Note: the PDK is modified. The flow below ran on ASAP7 with modified .lib files, in which the cells' delays, pin capacitances and power were randomly rescaled. The results are therefore not those of the original ASAP7. The other PDK files (.lef, .gds, wire RC) are unchanged.

## src/rtl/codificador_sequencial.sv

```systemverilog
// Sequential priority encoder: captures a multi-hot request vector and hands out
// one binary index per set bit, highest first, over a valid/ready handshake.
module codificador_sequencial #(
    parameter int LARG_IN  = 8,
    parameter int LARG_OUT = 3
) (
    input  logic                clk,
    input  logic                rst_n,
    input  logic [LARG_IN-1:0]  A,
    input  logic                E,
    output logic                in_ready,
    output logic [LARG_OUT-1:0] S,
    output logic                V,
    input  logic                out_ready,
    output logic                last,
    output logic [LARG_OUT:0]   qtd,
    output logic                vazio
);

    // Handshake: an index moves at a rising edge where V and out_ready are both
    // high; while out_ready is low, S/V/last/qtd hold and nothing is dropped.
    typedef enum logic {IDLE = 1'b0, DRENO = 1'b1} estado_t;

    estado_t              state, state_n;
    logic [LARG_IN-1:0]   pend, pend_n;
    logic                 vazio_r, vazio_n;
    logic [LARG_OUT-1:0]  idx;
    logic [LARG_OUT:0]    cnt;

    // Highest set bit and population count of the pending requests.
    always_comb begin
        idx = '0;
        cnt = '0;
        for (int i = 0; i < LARG_IN; i++) begin
            if (pend[i]) begin
                idx = i[LARG_OUT-1:0];
            end
            cnt = cnt + {{LARG_OUT{1'b0}}, pend[i]};
        end
    end

    always_ff @(posedge clk) begin
        if (!rst_n) begin
            state   <= IDLE;
            pend    <= '0;
            vazio_r <= 1'b0;
        end else begin
            state   <= state_n;
            pend    <= pend_n;
            vazio_r <= vazio_n;
        end
    end

    always_comb begin
        state_n = state;
        pend_n  = pend;
        vazio_n = 1'b0;
        case (state)
            IDLE: begin
                if (E) begin
                    if (A != '0) begin
                        pend_n  = A;
                        state_n = DRENO;
                    end else begin
                        vazio_n = 1'b1;
                    end
                end
            end
            DRENO: begin
                if (out_ready) begin
                    pend_n[idx] = 1'b0;
                    if (cnt == {{LARG_OUT{1'b0}}, 1'b1}) begin
                        state_n = IDLE;
                    end
                end
            end
            default: state_n = IDLE;
        endcase
    end

    always_comb begin
        in_ready = (state == IDLE);
        V        = (state == DRENO);
        S        = V ? idx : '0;
        qtd      = V ? cnt : '0;
        last     = V && (cnt == {{LARG_OUT{1'b0}}, 1'b1});
        vazio    = vazio_r;
    end

endmodule

```

## config.mk

```make
export PLATFORM = asap7
export DESIGN_NAME = codificador_sequencial
export DESIGN_NICKNAME = d
export VERILOG_FILES = /design/src/rtl/codificador_sequencial.sv
export SDC_FILE = /design/constraint.sdc
export NUM_CORES = 1
export LEC_CHECK = 0
export BUFFER_PORTS_ARGS = -buffer_cell BUFx2_ASAP7_75t_R
export CAP_MARGIN = 20
export CORE_MARGIN = 1.2
export CORE_UTILIZATION = 50
export CORNER = TC
export CTS_BUF_LIST = BUFx16f_ASAP7_75t_R
export CTS_CLUSTER_DIAMETER = 10
export CTS_CLUSTER_SIZE = 20
export DETAILED_ROUTE_END_ITERATION = 12
export PLACE_DENSITY = 0.77
export SETUP_SLACK_MARGIN = 40.0
export SLEW_MARGIN = 20
export SYNTH_ARGS = -nofsm -noshare
export SYNTH_HDL_FRONTEND = slang
export SYNTH_SLANG_ARGS = --single-unit
export TC_NLDM_LIB_FILES = /design/modified/asap7sc7p5t_AO_RVT_TT_nldm_211120.lib /design/modified/asap7sc7p5t_INVBUF_RVT_TT_nldm_220122.lib /design/modified/asap7sc7p5t_OA_RVT_TT_nldm_211120.lib /design/modified/asap7sc7p5t_SIMPLE_RVT_TT_nldm_211120.lib /design/modified/asap7sc7p5t_SEQ_RVT_TT_nldm_220123.lib
```

## constraint.sdc

```tcl
# times in ps, capacitances in fF
create_clock -name clk -period 645 [get_ports clk]
set_input_delay 96.75 -clock clk [delete_from_list [all_inputs] [get_ports clk]]
set_output_delay 96.75 -clock clk [all_outputs]
set_load 1 [all_outputs]
```

## asap7_excerpts/config.mk

```make
# Excerpt of asap7/config.mk
# A value set with ?= is a default, which the design's own settings replace.
export DONT_USE_CELLS          = *x1p*_ASAP7* *xp*_ASAP7*
export DONT_USE_CELLS          += SDF* ICG*
export MIN_ROUTING_LAYER       ?= M2
export MIN_CLK_ROUTING_LAYER   ?= M4
export MAX_ROUTING_LAYER       ?= M7
```

## asap7_excerpts/tech.lef

```lef
# Excerpt of asap7/lef/asap7_tech_1x_201209.lef
LAYER M1
  TYPE ROUTING ;
  DIRECTION VERTICAL ;
  PITCH 0.036 ;
  WIDTH 0.018 ;
END M1
LAYER M2
  TYPE ROUTING ;
  DIRECTION HORIZONTAL ;
  WIDTH 0.018 ;
  PITCH 0.045 0.036 ;
END M2
LAYER M3
  TYPE ROUTING ;
  DIRECTION VERTICAL ;
  PITCH 0.036 ;
  WIDTH 0.018 ;
END M3
LAYER M4
  TYPE ROUTING ;
  DIRECTION HORIZONTAL ;
  PITCH 0.048 ;
  WIDTH 0.024 ;
END M4
LAYER M5
  TYPE ROUTING ;
  DIRECTION VERTICAL ;
  PITCH 0.048 ;
  WIDTH 0.024 ;
END M5
LAYER M6
  TYPE ROUTING ;
  DIRECTION HORIZONTAL ;
  PITCH 0.064 ;
  WIDTH 0.032 ;
END M6
LAYER M7
  TYPE ROUTING ;
  DIRECTION VERTICAL ;
  PITCH 0.064 ;
  WIDTH 0.032 ;
  TYPE ROUTING ;
  DIRECTION VERTICAL ;
END M7
# Excerpt of asap7/lef/asap7sc7p5t_28_R_1x_220121a.lef
SITE asap7sc7p5t
  CLASS CORE ;
  SIZE 0.054 BY 0.270 ;
END asap7sc7p5t
```

## asap7_excerpts/setRC.tcl

```tcl
# Excerpt of asap7/setRC.tcl
# Resistance in kohm and capacitance in fF, per um of wire. Final timing uses extracted values instead.
set_layer_rc -layer M2 -resistance 4.62311E-02 -capacitance 1.84542E-01
set_layer_rc -layer M3 -resistance 3.63251E-02 -capacitance 1.53955E-01
set_layer_rc -layer M4 -resistance 2.03083E-02 -capacitance 1.89434E-01
set_layer_rc -layer M5 -resistance 1.93005E-02 -capacitance 1.71593E-01
set_layer_rc -layer M6 -resistance 1.18619E-02 -capacitance 1.76146E-01
set_layer_rc -layer M7 -resistance 1.25311E-02 -capacitance 1.47030E-01
set_wire_rc -signal -resistance 3.23151E-02 -capacitance 1.73323E-01
set_wire_rc -clock -resistance 5.13971E-02 -capacitance 1.44549E-01
```

## asap7_excerpts/modified/cells.lib

```liberty
/* modified .lib: these are not the original PDK's values */
/* An excerpt, not the whole library; the values are the modified ones that the flow read. It holds,
   for a selection of cell families, the type with the most total area after synthesis of run 1. It
   also covers part of the worst setup path after layout of run 1. Delay tables are given for some
   arcs of that path, cut to the rows and columns near its slews and loads. Of an arc's conditions,
   only those that set its delay on the path are kept. Further tables are examples, with their first
   few index points only. Units and nominal conditions, the same in each file, are given once.
   Everything else is left out. */
/* /design/modified/asap7sc7p5t_AO_RVT_TT_nldm_211120.lib (modified) */
library (asap7sc7p5t_AO_RVT_TT_nldm_211120) {
  delay_model : table_lookup;
  capacitive_load_unit (1,ff);
  leakage_power_unit : "1pW";
  time_unit : "1ps";
  voltage_unit : "1V";
  input_threshold_pct_fall : 50;
  input_threshold_pct_rise : 50;
  nom_voltage : 0.7;
  output_threshold_pct_fall : 50;
  output_threshold_pct_rise : 50;
  slew_lower_threshold_pct_fall : 10;
  slew_lower_threshold_pct_rise : 10;
  slew_upper_threshold_pct_fall : 90;
  slew_upper_threshold_pct_rise : 90;
  lu_table_template (delay_template_7x7_x1) {
    variable_1 : input_net_transition;
    variable_2 : total_output_net_capacitance;
  }
  cell (AOI21x1_ASAP7_75t_R) {
    area : 0.11664;
    leakage_power () {
      value : 140.924;
    }
    pin (Y) {
      direction : output;
      function : "(!A1 * !B) + (!A2 * !B)";
      max_capacitance : 23.04;
      timing () {
        related_pin : "A1";
        timing_sense : negative_unate;
        timing_type : combinational;
        cell_rise (delay_template_7x7_x1) {
          index_1 ("5, 10");
          index_2 ("0.36, 0.72");
          values ( \
            "6.41471, 7.61434", \
            "7.39385, 8.58211" \
          );
        }
      }
    }
    pin (A1) {
      direction : input;
      capacitance : 1.40178;
    }
    pin (A2) {
      direction : input;
      capacitance : 1.21374;
    }
    pin (B) {
      direction : input;
      capacitance : 1.42931;
    }
  }
}
/* /design/modified/asap7sc7p5t_INVBUF_RVT_TT_nldm_220122.lib (modified) */
library (asap7sc7p5t_INVBUF_RVT_TT_nldm_211120) {
  lu_table_template (delay_template_7x7_x1) {
    variable_1 : input_net_transition;
    variable_2 : total_output_net_capacitance;
  }
  cell (BUFx2_ASAP7_75t_R) {
    area : 0.0729;
    pin (Y) {
      direction : output;
      function : "A";
      max_capacitance : 92.16;
      timing () {
        related_pin : "A";
        timing_sense : positive_unate;
        timing_type : combinational;
        cell_fall (delay_template_7x7_x1) {
          index_1 ("5, 10, 20, 40");
          index_2 ("1.44, 2.88");
          values ( \
            "16.068, 18.7204", \
            "17.5342, 20.2055", \
            "20.7358, 23.3326", \
            "26.336, 29.0768" \
          );
        }
      }
    }
    pin (A) {
      direction : input;
      capacitance : 0.657163;
    }
  }
  cell (BUFx6f_ASAP7_75t_R) {
    area : 0.1458;
    leakage_power () {
      value : 487.034;
    }
    pin (Y) {
      direction : output;
      function : "A";
      max_capacitance : 184.32;
    }
    pin (A) {
      direction : input;
      capacitance : 1.47953;
    }
  }
  cell (INVx1_ASAP7_75t_R) {
    area : 0.04374;
    leakage_power () {
      value : 35.8112;
    }
    pin (Y) {
      direction : output;
      function : "!A";
      max_capacitance : 46.08;
      timing () {
        related_pin : "A";
        timing_sense : negative_unate;
        timing_type : combinational;
        cell_rise (delay_template_7x7_x1) {
          index_1 ("20, 40, 80");
          index_2 ("1.44, 2.88");
          values ( \
            "19.0857, 26.4558", \
            "25.8732, 35.2951", \
            "35.1541, 48.4259" \
          );
        }
      }
    }
    pin (A) {
      direction : input;
      capacitance : 0.675722;
    }
  }
}
/* /design/modified/asap7sc7p5t_OA_RVT_TT_nldm_211120.lib (modified) */
library (asap7sc7p5t_OA_RVT_TT_nldm_211120) {
  lu_table_template (delay_template_7x7_x1) {
    variable_1 : input_net_transition;
    variable_2 : total_output_net_capacitance;
  }
  power_lut_template (power_template_7x7_x1) {
    variable_1 : input_transition_time;
    variable_2 : total_output_net_capacitance;
  }
  cell (OA21x2_ASAP7_75t_R) {
    area : 0.10206;
    leakage_power () {
      value : 241.838;
    }
    pin (Y) {
      direction : output;
      function : "(A1 * B) + (A2 * B)";
      max_capacitance : 92.16;
      timing () {
        related_pin : "A1";
        timing_sense : positive_unate;
        timing_type : combinational;
        cell_rise (delay_template_7x7_x1) {
          index_1 ("5, 10, 20");
          index_2 ("1.44, 2.88");
          values ( \
            "18.3004, 21.5", \
            "19.6199, 22.8174", \
            "22.4919, 25.6409" \
          );
        }
      }
      internal_power () {
        related_pin : "B";
        when : "(!A1 * A2)";
        rise_power (power_template_7x7_x1) {
          index_1 ("5, 10");
          index_2 ("1.44, 2.88, 5.76");
          values ( \
            "0.188795, 0.197919, 0.207175", \
            "0.18477, 0.193619, 0.203112" \
          );
        }
      }
    }
    pin (A1) {
      direction : input;
      capacitance : 0.565778;
    }
    pin (A2) {
      direction : input;
      capacitance : 0.596589;
    }
    pin (B) {
      direction : input;
      capacitance : 0.584107;
    }
  }
}
/* /design/modified/asap7sc7p5t_SIMPLE_RVT_TT_nldm_211120.lib (modified) */
library (asap7sc7p5t_SIMPLE_RVT_TT_nldm_211120) {
  lu_table_template (delay_template_7x7_x1) {
    variable_1 : input_net_transition;
    variable_2 : total_output_net_capacitance;
  }
  power_lut_template (power_template_7x7_x1) {
    variable_1 : input_transition_time;
    variable_2 : total_output_net_capacitance;
  }
  cell (AND2x2_ASAP7_75t_R) {
    area : 0.08748;
    pin (Y) {
      direction : output;
      function : "(A * B)";
      max_capacitance : 92.16;
      timing () {
        related_pin : "B";
        timing_sense : positive_unate;
        timing_type : combinational;
        cell_fall (delay_template_7x7_x1) {
          index_1 ("10, 20, 40");
          index_2 ("1.44, 2.88");
          values ( \
            "21.5258, 24.7619", \
            "25.3474, 28.5625", \
            "32.0659, 35.3926" \
          );
        }
      }
    }
    pin (A) {
      direction : input;
      capacitance : 0.43016;
    }
    pin (B) {
      direction : input;
      capacitance : 0.468427;
    }
  }
  cell (AND3x1_ASAP7_75t_R) {
    area : 0.08748;
    leakage_power () {
      value : 100.76;
    }
    pin (Y) {
      direction : output;
      function : "(A * B * C)";
      max_capacitance : 46.08;
      internal_power () {
        related_pin : "C";
        rise_power (power_template_7x7_x1) {
          index_1 ("5, 10, 20");
          index_2 ("0.72, 1.44, 2.88");
          values ( \
            "0.0634589, 0.066227, 0.0692023", \
            "0.0613721, 0.0640134, 0.0670065", \
            "0.0582956, 0.0606921, 0.0621789" \
          );
        }
      }
    }
    pin (A) {
      direction : input;
      capacitance : 0.524882;
    }
    pin (B) {
      direction : input;
      capacitance : 0.492183;
    }
    pin (C) {
      direction : input;
      capacitance : 0.491538;
    }
  }
  cell (FAx1_ASAP7_75t_R) {
    area : 0.20412;
    leakage_power () {
      value : 210.067;
    }
    pin (CON) {
      direction : output;
      function : "(!A * !B) + (!A * !CI) + (!B * !CI)";
      max_capacitance : 46.08;
      timing () {
        related_pin : "CI";
        timing_sense : negative_unate;
        timing_type : combinational;
        when : "(!A * B)";
        cell_rise (delay_template_7x7_x1) {
          index_1 ("20, 40, 80");
          index_2 ("1.44, 2.88, 5.76");
          values ( \
            "21.7371, 30.2983, 47.3948", \
            "26.6879, 35.2531, 52.2416", \
            "34.9951, 45.1679, 62.3102" \
          );
        }
      }
    }
    pin (SN) {
      direction : output;
      function : "(A * B * !CI) + (A * !B * CI) + (!A * B * CI) + (!A * !B * !CI)";
      max_capacitance : 46.08;
    }
    pin (A) {
      direction : input;
      capacitance : 2.08273;
    }
    pin (B) {
      direction : input;
      capacitance : 2.27625;
    }
    pin (CI) {
      direction : input;
      capacitance : 1.70368;
    }
  }
  cell (NAND2x1_ASAP7_75t_R) {
    area : 0.08748;
    leakage_power () {
      value : 65.6896;
    }
    pin (Y) {
      direction : output;
      function : "(!A) + (!B)";
      max_capacitance : 46.08;
      timing () {
        related_pin : "A";
        timing_sense : negative_unate;
        timing_type : combinational;
        cell_rise (delay_template_7x7_x1) {
          index_1 ("5, 10");
          index_2 ("0.72, 1.44, 2.88");
          values ( \
            "8.09414, 10.4062, 14.9158", \
            "9.43215, 11.8201, 16.3146" \
          );
        }
      }
    }
    pin (A) {
      direction : input;
      capacitance : 1.02979;
    }
    pin (B) {
      direction : input;
      capacitance : 1.02994;
    }
  }
  cell (NOR2x1_ASAP7_75t_R) {
    area : 0.08748;
    leakage_power () {
      value : 110.785;
    }
    pin (Y) {
      direction : output;
      function : "(!A * !B)";
      max_capacitance : 46.08;
      timing () {
        related_pin : "B";
        timing_sense : negative_unate;
        timing_type : combinational;
        cell_fall (delay_template_7x7_x1) {
          index_1 ("20, 40, 80");
          index_2 ("2.88, 5.76, 11.52");
          values ( \
            "20.2643, 29.885, 48.9793", \
            "26.7284, 37.1217, 56.1698", \
            "35.8065, 49.6767, 71.111" \
          );
        }
      }
    }
    pin (A) {
      direction : input;
      capacitance : 0.921251;
    }
    pin (B) {
      direction : input;
      capacitance : 0.935806;
    }
  }
  cell (OR4x1_ASAP7_75t_R) {
    area : 0.10206;
    leakage_power () {
      value : 65.7319;
    }
    pin (Y) {
      direction : output;
      function : "(A) + (B) + (C) + (D)";
      max_capacitance : 46.08;
      timing () {
        related_pin : "A";
        timing_sense : positive_unate;
        timing_type : combinational;
        cell_rise (delay_template_7x7_x1) {
          index_1 ("5, 10, 20");
          index_2 ("0.72, 1.44");
          values ( \
            "14.9811, 18.384", \
            "16.8625, 20.2493", \
            "20.098, 23.4868" \
          );
        }
      }
    }
    pin (A) {
      direction : input;
      capacitance : 0.566366;
    }
    pin (B) {
      direction : input;
      capacitance : 0.524262;
    }
    pin (C) {
      direction : input;
      capacitance : 0.520388;
    }
    pin (D) {
      direction : input;
      capacitance : 0.53887;
    }
  }
  cell (XNOR2x2_ASAP7_75t_R) {
    area : 0.16038;
    leakage_power () {
      value : 236.537;
    }
    pin (Y) {
      direction : output;
      function : "(A * B) + (!A * !B)";
      max_capacitance : 92.16;
      timing () {
        related_pin : "A";
        timing_sense : negative_unate;
        timing_type : combinational;
        when : "!B";
        cell_fall (delay_template_7x7_x1) {
          index_1 ("40, 80");
          index_2 ("1.44, 2.88");
          values ( \
            "60.9124, 66.0173", \
            "70.1125, 75.1981" \
          );
        }
      }
    }
    pin (A) {
      direction : input;
      capacitance : 0.84621;
    }
    pin (B) {
      direction : input;
      capacitance : 0.818103;
    }
  }
}
/* /design/modified/asap7sc7p5t_SEQ_RVT_TT_nldm_220123.lib (modified) */
library (asap7sc7p5t_SEQ_RVT_TT_nldm_220123) {
  lu_table_template (delay_template_7x7) {
    variable_1 : input_net_transition;
    variable_2 : total_output_net_capacitance;
  }
  power_lut_template (passive_power_template_7x1) {
    variable_1 : input_transition_time;
  }
  cell (DFFHQNx1_ASAP7_75t_R) {
    area : 0.2916;
    leakage_power () {
      value : 351.498;
    }
    pin (QN) {
      direction : output;
      function : "IQN";
      max_capacitance : 46.08;
      timing () {
        related_pin : "CLK";
        timing_sense : non_unate;
        timing_type : rising_edge;
        cell_fall (delay_template_7x7) {
          index_1 ("5, 10");
          index_2 ("2.88, 5.76, 11.52");
          values ( \
            "61.8921, 74.9398, 96.6029", \
            "63.7173, 76.7653, 98.4231" \
          );
        }
      }
    }
    pin (CLK) {
      direction : input;
      capacitance : 0.408273;
      internal_power () {
        when : "(!D * !QN)";
        fall_power (passive_power_template_7x1) {
          index_1 ("5, 10");
          values ( \
            "0.384471, 0.382171" \
          );
        }
      }
    }
    pin (D) {
      direction : input;
      capacitance : 0.480587;
    }
    ff (IQN,IQNN) {
      clocked_on : "CLK";
      next_state : "!D";
    }
  }
}
```

(results with the modified .lib)
## Word-level counts from Yosys, hierarchy flattened

Cells that the tools add are included.

| word-level totals | value |
|---|---|
| bits in registers | 10 |
| input bits | 12 |
| output and inout bits | 11 |
| logic and storage cells | 47 |

| cells by class | value |
|---|---|
| add/subtract/negate cells | 7 |
| magnitude comparators | 2 |
| eq/ne operators | 4 |
| mux-type cells | 21 |
| bitwise logic cells | 5 |
| reduce and logical (&&, ||, !) cells | 5 |

Operators by type and width:

| cell | number |
|---|---|
| $mux 8 | 3 |
| $mux 3 | 7 |
| $add 4x1->4 | 4 |
| $pmux 8 s2 | 1 |
| $and 8x8->8 | 1 |
| $not 8->8 | 1 |
| $reduce_bool 8->1 | 1 |
| $mux 1 | 7 |
| $add 3x1->4 | 1 |
| $eq 4x1->1 const B | 1 |
| $lt 3x4->1 const B | 1 |
| $mux 4 | 1 |
| $ne 2x2->1 const B | 2 |
| $add 2x1->3 | 1 |
| $demux 1 s3 | 1 |
| $ge 3x1->1 const B | 1 |
| $not 1->1 | 3 |
| $reduce_and 3->1 | 1 |
| $reduce_or 3->1 | 1 |
| $add 1x1->2 | 1 |
| $logic_and 1x1->1 | 2 |
| $ne 2x1->1 const B | 1 |
| $pmux 1 s2 | 1 |

## Longest topological paths before layout

Gate-level depths: netlist of run 1.

| depth | value |
|---|---|
| word-level depth | 15 |
| depth in mapped cells | 11 |
| gate-level depth less buffers | 11 |

## Worst setup path before layout of run 1

No wires, ideal clock.

| timing | value |
|---|---|
| kind | register to output |
| start | reg pend[3] |
| end | out qtd[2] |
| arrival time | 378.8 ps |
| data required time | 548.2 ps |
| path slack | 169.4 ps |
| stages on the path, launching flop included | 9 |
| buffers on the path | 0 |
| cell sequence | DFFHQNx1 > FAx1 > FAx1 > INVx1 > FAx1 > NOR2x1 > FAx1 > XNOR2x2 > AND2x2 |

| between the ends | value |
|---|---|
| word-level cells in the longest chain between the ends | 6 |

Ends and longest elaborated chain:

| item | line | text |
|---|---|---|
| start, declared | 25 | `logic [LARG_IN-1:0] pend, pend_n;` |
| start signal, assigned | 49 | `pend <= pend_n;` |
| $add 3x1->4 | 38 | `cnt = cnt + {{LARG_OUT{1'b0}}, pend[i]};` |
| $add 4x1->4 (4 in a row) | 38 |  |
| $mux 4 | 85 | `qtd = V ? cnt : '0;` |
| end, declared | 16 | `output logic [LARG_OUT:0] qtd,` |

No other way between the ends.

## Final worst setup path of run 1

Ends and elaborated chain as after synthesis.

## Use of the excerpt's cells after synthesis of run 1

Cells by type:

| library cell | number | total area (um^2) |
|---|---|---|
| DFFHQNx1 | 10 | 2.916 |
| OA21x2 | 11 | 1.123 |
| AND3x1 | 10 | 0.875 |
| FAx1 | 4 | 0.816 |
| NOR2x1 | 8 | 0.700 |
| INVx1 | 15 | 0.656 |
| XNOR2x2 | 3 | 0.481 |
| AOI21x1 | 4 | 0.467 |
| AND2x2 | 4 | 0.350 |
| NAND2x1 | 3 | 0.262 |
| OR4x1 | 2 | 0.204 |
| BUFx6f | 1 | 0.146 |
| types not in the excerpt (13) | 20 | 2.143 |
| total | 95 | 11.139 |

## Cell delays on the worst setup path of the routed design of run 1

Loads are pin plus wire capacitance. Wire resistance can move a delay away from a plain table lookup.

| launch | value |
|---|---|
| kind | register to output |
| launch clock arrival | 30.6 ps |

Arc by arc:

| library cell | timing arc | edge in and out | input wire delay (ps) | input slew (ps) | fanout | output load (fF) | arc delay (ps) | output arrival (ps) |
|---|---|---|---|---|---|---|---|---|
| DFFHQNx1 | CLK to QN | rise to fall | 0.0 | 6.7 | 6 | 6.04 | 76.4 | 107.0 |
| FAx1 | CI to CON | fall to rise | 0.6 | 59.4 | 4 | 2.87 | 39.9 | 147.5 |
| FAx1 | CON to SN | rise to fall | 0.0 | 55.9 | 1 | 1.91 | 21.7 | 169.2 |
| FAx1 | CI to CON | fall to rise | 0.2 | 46.9 | 3 | 2.32 | 33.5 | 202.8 |
| FAx1 | CON to SN | rise to fall | 0.0 | 47.7 | 1 | 0.90 | 15.5 | 218.3 |
| INVx1 | A to Y | fall to rise | 0.1 | 26.1 | 1 | 1.86 | 23.5 | 241.8 |
| FAx1 | CI to SN | rise to rise | 0.2 | 28.8 | 2 | 1.94 | 47.3 | 289.3 |
| NOR2x1 | B to Y | rise to fall | 0.1 | 51.1 | 2 | 3.01 | 29.7 | 319.1 |
| FAx1 | CI to CON | fall to rise | 0.2 | 38.7 | 4 | 3.02 | 35.6 | 354.9 |
| XNOR2x2 | A to Y | rise to fall | 0.3 | 54.7 | 1 | 0.62 | 61.4 | 416.6 |
| AND2x2 | B to Y | fall to fall | 0.0 | 13.3 | 1 | 0.74 | 21.2 | 437.9 |
| BUFx2 | A to Y | fall to fall | 0.1 | 10.1 | 1 | 1.21 | 17.1 | 455.0 |

| end of the path | value |
|---|---|
| arrival time | 455.1 ps |
| data required time | 548.2 ps |
| path slack | 93.1 ps |

(results with the modified .lib)
==> impl_metrics.json, run 1 <==
{
  "fillers": 113,
  "finalWorstSetupSlack_ps": 93.1,
  "io_pins": 23,
  "antennaDiodeCount": 0,
  "grt_overflow": 0,
  "fin_nets": 136,
  "clk_path_buf_depth": 2,
  "swShare_pct": 31.3,
  "setup_viol_count_final": 0,
  "vdd_drop_max_uv": 2800,
  "hold_end": "pend[0]$_SDFFE_PN0P_",
  "start_kind": "register",
  "required_ps": 548,
  "cpPeakStageDelay_ps": 76,
  "port_buffers": 22,
  "drt-initial-drc-count": 15,
  "critPathSlowestCell": "DFFHQNx1",
  "hold_class": "register to register",
  "drtAntennaViolNets": 0,
  "post-route-util_pct": 72.0,
  "setup_tns_ps": 0,
  "crit_top_cell": "FAx1",
  "crit_path_max_fanout": 6,
  "grt_usage_pct": 6.19,
  "pre_cts_slack_ps": 127,
  "fin_cells": 151,
  "cellLeakagePower_nw": 15.2,
  "cts_resized": 0,
  "synth_nets": 111,
  "vias": 939,
  "path_cells": "FAx1, FAx1, INVx1, FAx1, NOR2x1, FAx1, XNOR2x2, AND2x2, BUFx2",
  "use_m4_pct": 3.00,
  "cts_setup_buffers": 0,
  "min_from": "pend[0]$_SDFFE_PN0P_",
  "fin_skew_ps": 1.25,
  "holdBufCountCts": 0,
  "die_w_um": 7.12,
  "seqPwrFrac_pct": 19.6,
  "holdPathStages": 1,
  "ys_types": 25,
  "insertion_delay_ps": 31,
  "status": "finished, final reports clean",
  "busiest_layer": "M2",
  "first_pass_iters": 2,
  "powerDensity_nw_per_um2": 6470,
  "die_y_um": 7.12,
  "syn_area_per_cell_um2": 0.117,
  "max_freq_mhz": 1810,
  "place_congestion": 0.486,
  "cp-end-kind": "output pin",
  "synth_area_um2": 11.1,
  "grt_pass1_vias": 909,
  "drc": 0,
  "rows": 16,
  "cts_made_buffers": 3,
  "dp_hpwl_um": 189,
  "r2r-start": "pend[3]$_SDFFE_PN0P_",
  "cp_data_arrival_time_ps": 455,
  "rsz0062_at_grt": "no",
  "combPwrFrac_pct": 33.0,
  "dp_cells": 147,
  "internal-power_mw": 0.0642,
  "cts_tree": "done",
  "ys_seq_elements": 10,
  "routed_wl_um": 234,
  "syn_inst": 95,
  "maxSlewViolCount": 0,
  "syn2layout_area_growth_pct": 29.7,
  "htree_levels": 1,
  "worst_slew_pin_slew_ps": 161,
  "critPathKind": "register to output pin",
  "grt_pass1_wl_um": 396,
  "routedWlPerCell_um": 1.55,
  "p_switching_mw": 0.0293,
  "via_per_inst": 6.22,
  "rr_endpoint": "V$_SDFF_PN0_",
  "yosys_warnings": 1,
  "die_area_um2": 50.7,
  "maxCapViolCount": 0,
  "period_share_pct": 85.6,
  "m2_usage_pct": 13.2,
  "use_m3_pct": 10.6,
  "start_util_pct": 55.5,
  "grt_max_degree": 19,
  "placeableCoreArea_um2": 20.1,
  "layout_min_cycle_time_ps": 552,
  "timing.hold.ws_ps": 72.5,
  "p_clk_share_pct": 47.3,
  "ff2ff_setup_slack_ps": 219,
  "clock-sinks": 10,
  "slew_headroom_pct": 49.8,
  "final_hold_viol_count": 0,
  "seq_area_frac_synth_pct": 26.2,
  "path_clk_slew_ps": 7,
  "clockRootBuffer": "BUFx16f",
  "worstRegToRegCells": 11,
  "layout-drive-gt1-share_pct": 42.0
}
[power groups by stage]
stage	combinational (mW)	clock [mW]	sequential, mW
final	0.0309	0.0443	0.0184
after detailed placement	0.0309	0	0.0186
after global placement	0.0307	0	0.0185
after floorplan	0.0272	0	0.0164
after global routing	0.0325	0.0455	0.0187
after CTS	0.0310	0.0445	0.0184
[per-layer routing]
metal	vias up	part of all wire [%]	wire [um]
M7	-	0	0
M6	0	0	0
M5	0	7.7	18
M4	20	12	28
M3	68	44	102
M2	489	36	85
M1	362	-	-
[cell families (layout without fill, tap and decap cells)]
kind of cell    count (synthesis)  after routing  share of synthesized area [%]
fa+ha+maj                       4              4                           7.33
xor+xnor                        3              3                           4.32
compound gates                 26             26                           25.8
buf+inv                        18             42                           8.51
simple gates                   34             34                           27.9
flops                          10             10                           26.2
[layout by cell type (no fill, tap or decap), types with 2 or more instances in the layout]
master	synthesis	final
AOI21x1	4	4
XNOR2x2	3	3
OA211x2	2	2
OR3x1	2	2
AO21x1	3	3
INVx1	15	16
NOR2x1	8	8
AND4x1	2	2
BUFx2	0	22
NAND2x1	3	3
AND3x1	10	10
DFFHQNx1	10	10
OA21x2	11	11
OR2x2	2	2
OR4x1	2	2
FAx1	4	4
AND2x2	4	4
OAI21x1	2	2
BUFx16f	0	3
[through the flow]
| stage | area, um2 | total power, mW |
|---|---|---|
| 3_3_place_gp | 13.4 | 0.0492 |
| 4_1_cts | 14.4 | 0.0939 |
| 3_5_place_dp | 13.4 | 0.0495 |
| 5_1_grt | 14.4 | 0.0967 |
| 2_1_floorplan | 11.1 | 0.0436 |
| 6_report | 14.4 | 0.0936 |
[worst max-delay path, delay by kind of cell (launching register included)]
| family | cells | cell delay (ps) |
|---|---|---|
| and+or+nand+nor | 2 | 51 |
| xor gates and xnor gates | 1 | 61 |
| buffers and inverters | 2 | 41 |
| DFF | 1 | 76 |
| adders and majority gates | 4 | 193 |
[flip-flops by register name, indices dropped and copies added, names as in the netlist]
register,count
V,1
pend,8
vazio,1
[final cells by class]
class	instances	area, um2	share of cell area [%]
Multi-Input combinational cell	67	7.28	50.4
Sequential cell	10	2.92	20.2
Timing Repair Buffer	22	1.60	11.1
Clock buffer	3	0.962	6.66
Tap cell	32	0.933	6.46
Inverter	16	0.714	4.94
Clock inverter	1	0.0437	0.303
[worst max-delay path by stage]
| stage | start | endpoint | slack [ps] |
|---|---|---|---|
| 5_1_grt | pend[3]$_SDFFE_PN0P_ | qtd[2] | 72 |
| 2_1_floorplan | pend[3]$_SDFFE_PN0P_ | qtd[2] | 169 |
| 4_1_cts | pend[3]$_SDFFE_PN0P_ | qtd[2] | 93 |
| 3_5_place_dp | pend[3]$_SDFFE_PN0P_ | qtd[2] | 127 |
| 6_report | pend[3]$_SDFFE_PN0P_ | qtd[2] | 93 |
| 3_3_place_gp | pend[3]$_SDFFE_PN0P_ | qtd[2] | 141 |
[synth_stat cells, drive strengths merged]
cell type	number	area, um2
AND2	4	0.350
AND3	10	0.875
AND4	2	0.204
AO21	4	0.365
AO32	2	0.248
AOI21	4	0.467
AOI221	1	0.204
BUF	2	0.233
DFFHQN	10	2.92
FA	4	0.816
INV	16	0.714
NAND2	3	0.262
NAND3	1	0.160
NOR2	8	0.700
OA21	11	1.12
OA211	2	0.233
OAI21	2	0.233
OR2	2	0.175
OR3	2	0.175
OR4	2	0.204
XNOR2	3	0.481
Note: power is estimated with default switching activity, not from simulation.
==> inputs of run 2 (changes only) <==
--- a/config.mk
+++ b/config.mk
@@ -5,7 +5,6 @@
 export SDC_FILE = /design/constraint.sdc
 export NUM_CORES = 1
 export LEC_CHECK = 0
-export BUFFER_PORTS_ARGS = -buffer_cell BUFx2_ASAP7_75t_R
 export CAP_MARGIN = 20
 export CORE_MARGIN = 1.2
 export CORE_UTILIZATION = 50
@@ -14,7 +13,8 @@
 export CTS_CLUSTER_DIAMETER = 10
 export CTS_CLUSTER_SIZE = 20
 export DETAILED_ROUTE_END_ITERATION = 12
-export PLACE_DENSITY = 0.77
+export DONT_BUFFER_PORTS = 1
+export PLACE_DENSITY = 0.68
 export SETUP_SLACK_MARGIN = 40.0
 export SLEW_MARGIN = 20
 export SYNTH_ARGS = -nofsm -noshare
(results with the modified .lib)
==> impl_metrics.json, run 2 (synthesis gave the netlist of run 1 again) <==
{
  "drtAntennaViolNets": 0,
  "fillers": 106,
  "routed_wl_um": 207,
  "first_pass_iters": 2,
  "vdd_drop_max_uv": 2750,
  "grt_overflow": 0,
  "largest_reg_flops": 8,
  "holdPathStages": 1,
  "rsz0062_at_grt": "no",
  "powerDensity_nw_per_um2": 6840,
  "holdBufCountCts": 0,
  "ff2ff_setup_slack_ps": 228,
  "die_w_um": 7.12,
  "io_pins": 23,
  "worstRegToRegCells": 11,
  "hold_end": "pend[7]$_SDFFE_PN0P_",
  "htree_levels": 1,
  "grt_usage_pct": 5.63,
  "drt-initial-drc-count": 20,
  "min_from": "rst_n",
  "final_common_cell": "INVx1",
  "rows": 16,
  "setup_tns_ps": 0,
  "port_buffers": 0,
  "cp-end-kind": "output pin",
  "die_area_um2": 50.7,
  "timing.hold.ws_ps": 65.6,
  "period_share_pct": 81.6,
  "cts_made_buffers": 3,
  "required_ps": 548,
  "clockRootBuffer": "BUFx16f",
  "clk_path_buf_depth": 2,
  "maxSlewViolCount": 0,
  "drc": 0,
  "cts_tree": "done",
  "top_register": "pend",
  "critPathKind": "register to output pin",
  "m2_usage_pct": 11.3,
  "placeableCoreArea_um2": 20.1,
  "grt_pass1_vias": 748,
  "via_per_inst": 6.39,
  "routedWlPerCell_um": 1.62,
  "die_y_um": 7.12,
  "antennaDiodeCount": 0,
  "slew_headroom_pct": 47.1,
  "mostFrequentLayoutCells": "15 x INVx1, 11 x OA21x2, 10 x DFFHQNx1, 10 x AND3x1, 8 x NOR2x1",
  "setup_viol_count_final": 0,
  "status": "finished, final reports clean",
  "rr_endpoint": "V$_SDFF_PN0_",
  "grt_max_degree": 19,
  "cts_resized": 0,
  "multiInputGateArea_um2": 7.28,
  "dp_hpwl_um": 171,
  "grt_pass1_wl_um": 341,
  "fin_skew_ps": 1.08,
  "clock-sinks": 10,
  "start_util_pct": 55.5,
  "use_m4_pct": 3.58,
  "fin_nets": 114,
  "use_m3_pct": 8.88,
  "path_clk_slew_ps": 6,
  "insertion_delay_ps": 31,
  "place_congestion": 0.482,
  "hold_class": "input port to register",
  "start_kind": "register",
  "layout_min_cycle_time_ps": 526,
  "worst_slew_pin_slew_ps": 169,
  "cts_setup_buffers": 0,
  "busiest_layer": "M2",
  "r2r-start": "pend[3]$_SDFFE_PN0P_",
  "maxCapViolCount": 0,
  "regArea_um2": 2.92,
  "crit_path_max_fanout": 6,
  "cellLeakagePower_nw": 12.8,
  "syn2layout_area_growth_pct": 14.9,
  "cp_data_arrival_time_ps": 430,
  "layout-drive-gt1-share_pct": 29.2,
  "vias": 818,
  "max_freq_mhz": 1900,
  "final_hold_viol_count": 0
}
==> run 2: cell types whose count changed in the layout (fill, tap and decap cells not counted) <==
cell	previous run	this run
BUFx2	22	0
INVx1	16	15
==> run 2: worst max path at each step <==
stage	startpoint	endpoint	slack (ps)	cells past startpoint
floorplan	pend[3]$_SDFFE_PN0P_	qtd[2]	169	8
finish	pend[3]$_SDFFE_PN0P_	qtd[2]	119	8
global route	pend[3]$_SDFFE_PN0P_	qtd[2]	102	8
global placement	pend[3]$_SDFFE_PN0P_	qtd[2]	153	8
CTS	pend[3]$_SDFFE_PN0P_	qtd[2]	115	8
detailed placement	pend[3]$_SDFFE_PN0P_	qtd[2]	150	8
==> run 2: layer usage <==
layer  up-vias  wire length [um]
M7           -                 0
M6           0                 0
M5           0                21
M4          20                25
M3          61                86
M2         420                74
M1         317                 -
==> run 2: report_power, final <==
group | leakage, nW | internal, mW | switching, mW
Combinational | 7.51 | 0.0125 | 0.0132
Clock | 1.83 | 0.0343 | 0.00903
Sequential | 3.42 | 0.0142 | 0.00424
Total | 12.8 | 0.0610 | 0.0265
==> run 2: cell type report <==
cell class / instances / share of cell area, %
Clock buffer: 3 / 7.52
Multi-Input combinational cell: 67 / 56.8
Inverter: 16 / 5.58
Tap cell: 32 / 7.29
Sequential cell: 10 / 22.8
==> run 2: through the flow <==
stage	cells	area, um2	utilization, %	power [mW]	worst slack, ps
5_1_grt	128	12.8	63.8	0.0901	102
6_report	128	12.8	63.8	0.0875	119
3_5_place_dp	125	11.8	59.0	0.0444	150
2_1_floorplan	95	11.1	-	0.0436	169
3_3_place_gp	125	11.8	59.0	0.0444	153
4_1_cts	128	12.8	63.8	0.0880	115
==> run 2: worst max-delay path, stage by stage, from the launching register on <==
cell and delay (ps):
DFFHQNx1 76, FAx1 60, FAx1 47, INVx1 22, FAx1 46, NOR2x1 29, FAx1 35, XNOR2x2 60
AND2x2 22
==> inputs of run 3 (changes only) <==
--- a/config.mk
+++ b/config.mk
@@ -14,7 +14,7 @@
 export CTS_CLUSTER_SIZE = 20
 export DETAILED_ROUTE_END_ITERATION = 12
 export DONT_BUFFER_PORTS = 1
-export PLACE_DENSITY = 0.68
+export PLACE_DENSITY = 0.7
 export SETUP_SLACK_MARGIN = 40.0
 export SLEW_MARGIN = 20
 export SYNTH_ARGS = -nofsm -noshare
==> constraint.sdc (replaced) <==
# times in ps, capacitances in fF
create_clock -name clk -period 480 [get_ports clk]
set_input_delay 72 -clock clk [delete_from_list [all_inputs] [get_ports clk]]
set_output_delay 72 -clock clk [all_outputs]
set_load 1 [all_outputs]
(results with the modified .lib)
==> impl_metrics.json, run 3 (synthesis gave the netlist of run 1 again) <==
{
  "cp_data_arrival_time_ps": 415,
  "dp_cells": 126,
  "drc": 0,
  "path_clk_slew_ps": 7,
  "vdd_drop_max_uv": 5480,
  "die_area_um2": 50.7,
  "grt_usage_pct": 6.02,
  "holdBufCountCts": 0,
  "routedWlPerCell_um": 1.74,
  "drt-m2-wl_um": 87,
  "insertion_delay_ps": 31,
  "cts_tree": "done",
  "start_util_pct": 55.5,
  "wl_m4_um": 35,
  "via_per_inst": 6.20,
  "io_pins": 23,
  "layout_min_cycle_time_ps": 487,
  "fillers": 122,
  "fin_cells": 137,
  "required_ps": 408,
  "fin_skew_ps": 1.26,
  "grt_overflow": 0,
  "grt_max_degree": 19,
  "slew_headroom_pct": 48.5,
  "fin_nets": 122,
  "crit_path_max_fanout": 4,
  "stdcell_area_um2": 13.6,
  "clock-sinks": 10,
  "max_freq_mhz": 2050,
  "maxSlewViolCount": 0,
  "routed_wl_um": 239,
  "critPathKind": "register to output pin",
  "placed_cell_area_um2": 11.9,
  "die_w_um": 7.12,
  "place_congestion": 0.504,
  "layout-drive-gt1-share_pct": 35.2,
  "powerDensity_nw_per_um2": 9230,
  "vias": 850,
  "status": "complete, but fails checks",
  "largest_reg_flops": 8,
  "period_share_pct": 101,
  "maxCapViolCount": 0,
  "rsz0062_at_grt": "yes",
  "cts_made_buffers": 3,
  "worst_slew_pin_slew_ps": 165,
  "top_register": "pend",
  "finalPower_mw": 0.125,
  "rows": 16,
  "port_buffers": 0,
  "timing.hold.ws_ps": 39.2,
  "die_y_um": 7.12,
  "clockRootBuffer": "BUFx16f",
  "first_pass_iters": 2,
  "grt_pass1_vias": 780,
  "antennaDiodeCount": 0,
  "cp-end-kind": "output pin",
  "final_common_cell": "INVx1",
  "top_layer": "M5",
  "cellLeakagePower_nw": 14.4,
  "dr_wl_m3_um": 104,
  "drt-initial-drc-count": 25,
  "drtAntennaViolNets": 0,
  "final_hold_viol_count": 0,
  "finalWorstSetupSlack_ps": -6.96,
  "placeableCoreArea_um2": 20.1,
  "htree_levels": 1,
  "hold_class": "input port to register",
  "grt_pass1_wl_um": 369,
  "violations": "negative setup slack",
  "syn2layout_area_growth_pct": 21.7,
  "dp_hpwl_um": 184,
  "clk_path_buf_depth": 2,
  "setup_viol_count_final": 2,
  "mostFrequentLayoutCells": "16 x INVx1, 11 x OA21x2, 10 x AND3x1",
  "start_kind": "register"
}
run 3: cell count changes in the layout (fill, tap and decap cells not counted), sizes merged:
| cell | before | now |
|---|---|---|
| INV | 16 | 17 |
| BUF | 3 | 11 |
run 3: where the power goes:
group	internal [mW]	total [mW]	switching, mW
Combinational	0.0213	0.0415	0.0201
Clock	0.0464	0.0593	0.0128
Sequential	0.0191	0.0245	0.00533
Total	0.0869	0.125	0.0383
run 3: worst paths after layout:
path	start	endpoint	slack, ps	cells after the start
worst max-delay path	pend[3]$_SDFFE_PN0P_	qtd[2]	-7	8
worst min-delay path	rst_n	pend[3]$_SDFFE_PN0P_	39	1
worst max register to register	pend[3]$_SDFFE_PN0P_	V$_SDFF_PN0_	65	12
worst min register to register	pend[6]$_SDFFE_PN0P_	pend[6]$_SDFFE_PN0P_	82	2
run 3: worst max-delay path: stages, from the launching register on:
cell and delay (ps):
DFFHQNx2 68, FAx1 51, FAx1 44, INVx1 26
FAx1 48, NOR2x1 30, FAx1 34, XNOR2x2 60
AND2x2 22
run 3: per-stage QoR:
step / setup WS (ps) / setup TNS, ps / util, %
6_report: -6.96 / -10.6 / 67.6
5_1_grt: -23.3 / -46.4 / 67.6
4_1_cts: -10.7 / -19.0 / 66.3
3_5_place_dp: 18.7 / 0 / 59.5
2_1_floorplan: 32.2 / 0 / -
3_3_place_gp: 27.0 / 0 / 59.5
run 3: final cells by class:
cell class                      instances  area [um2]  share of cell area, %
Multi-Input combinational cell         67        7.28                   53.7
Sequential cell                        10        2.93                   21.6
Clock buffer                            3       0.962                   7.10
Tap cell                               32       0.933                   6.88
Inverter                               16       0.714                   5.27
Timing Repair Buffer                    8       0.700                   5.16
Clock inverter                          1      0.0437                  0.323
run 3: what timing repair did:
action,4_1_cts,5_1_grt
hold endpoints to repair,0,0
setup buffers,4,3
resized for setup,0,0
cloned,0,0
pin swaps,8,4
setup endpoints to repair,3,6
run 3: routing by layer:
| metal | vias up | track usage (%) |
|---|---|---|
| M7 | - | 0 |
| M6 | 0 | 0 |
| M5 | 0 | 2.31 |
| M4 | 12 | 5.00 |
| M3 | 57 | 10.0 |
| M2 | 448 | 12.5 |
| M1 | 333 | - |
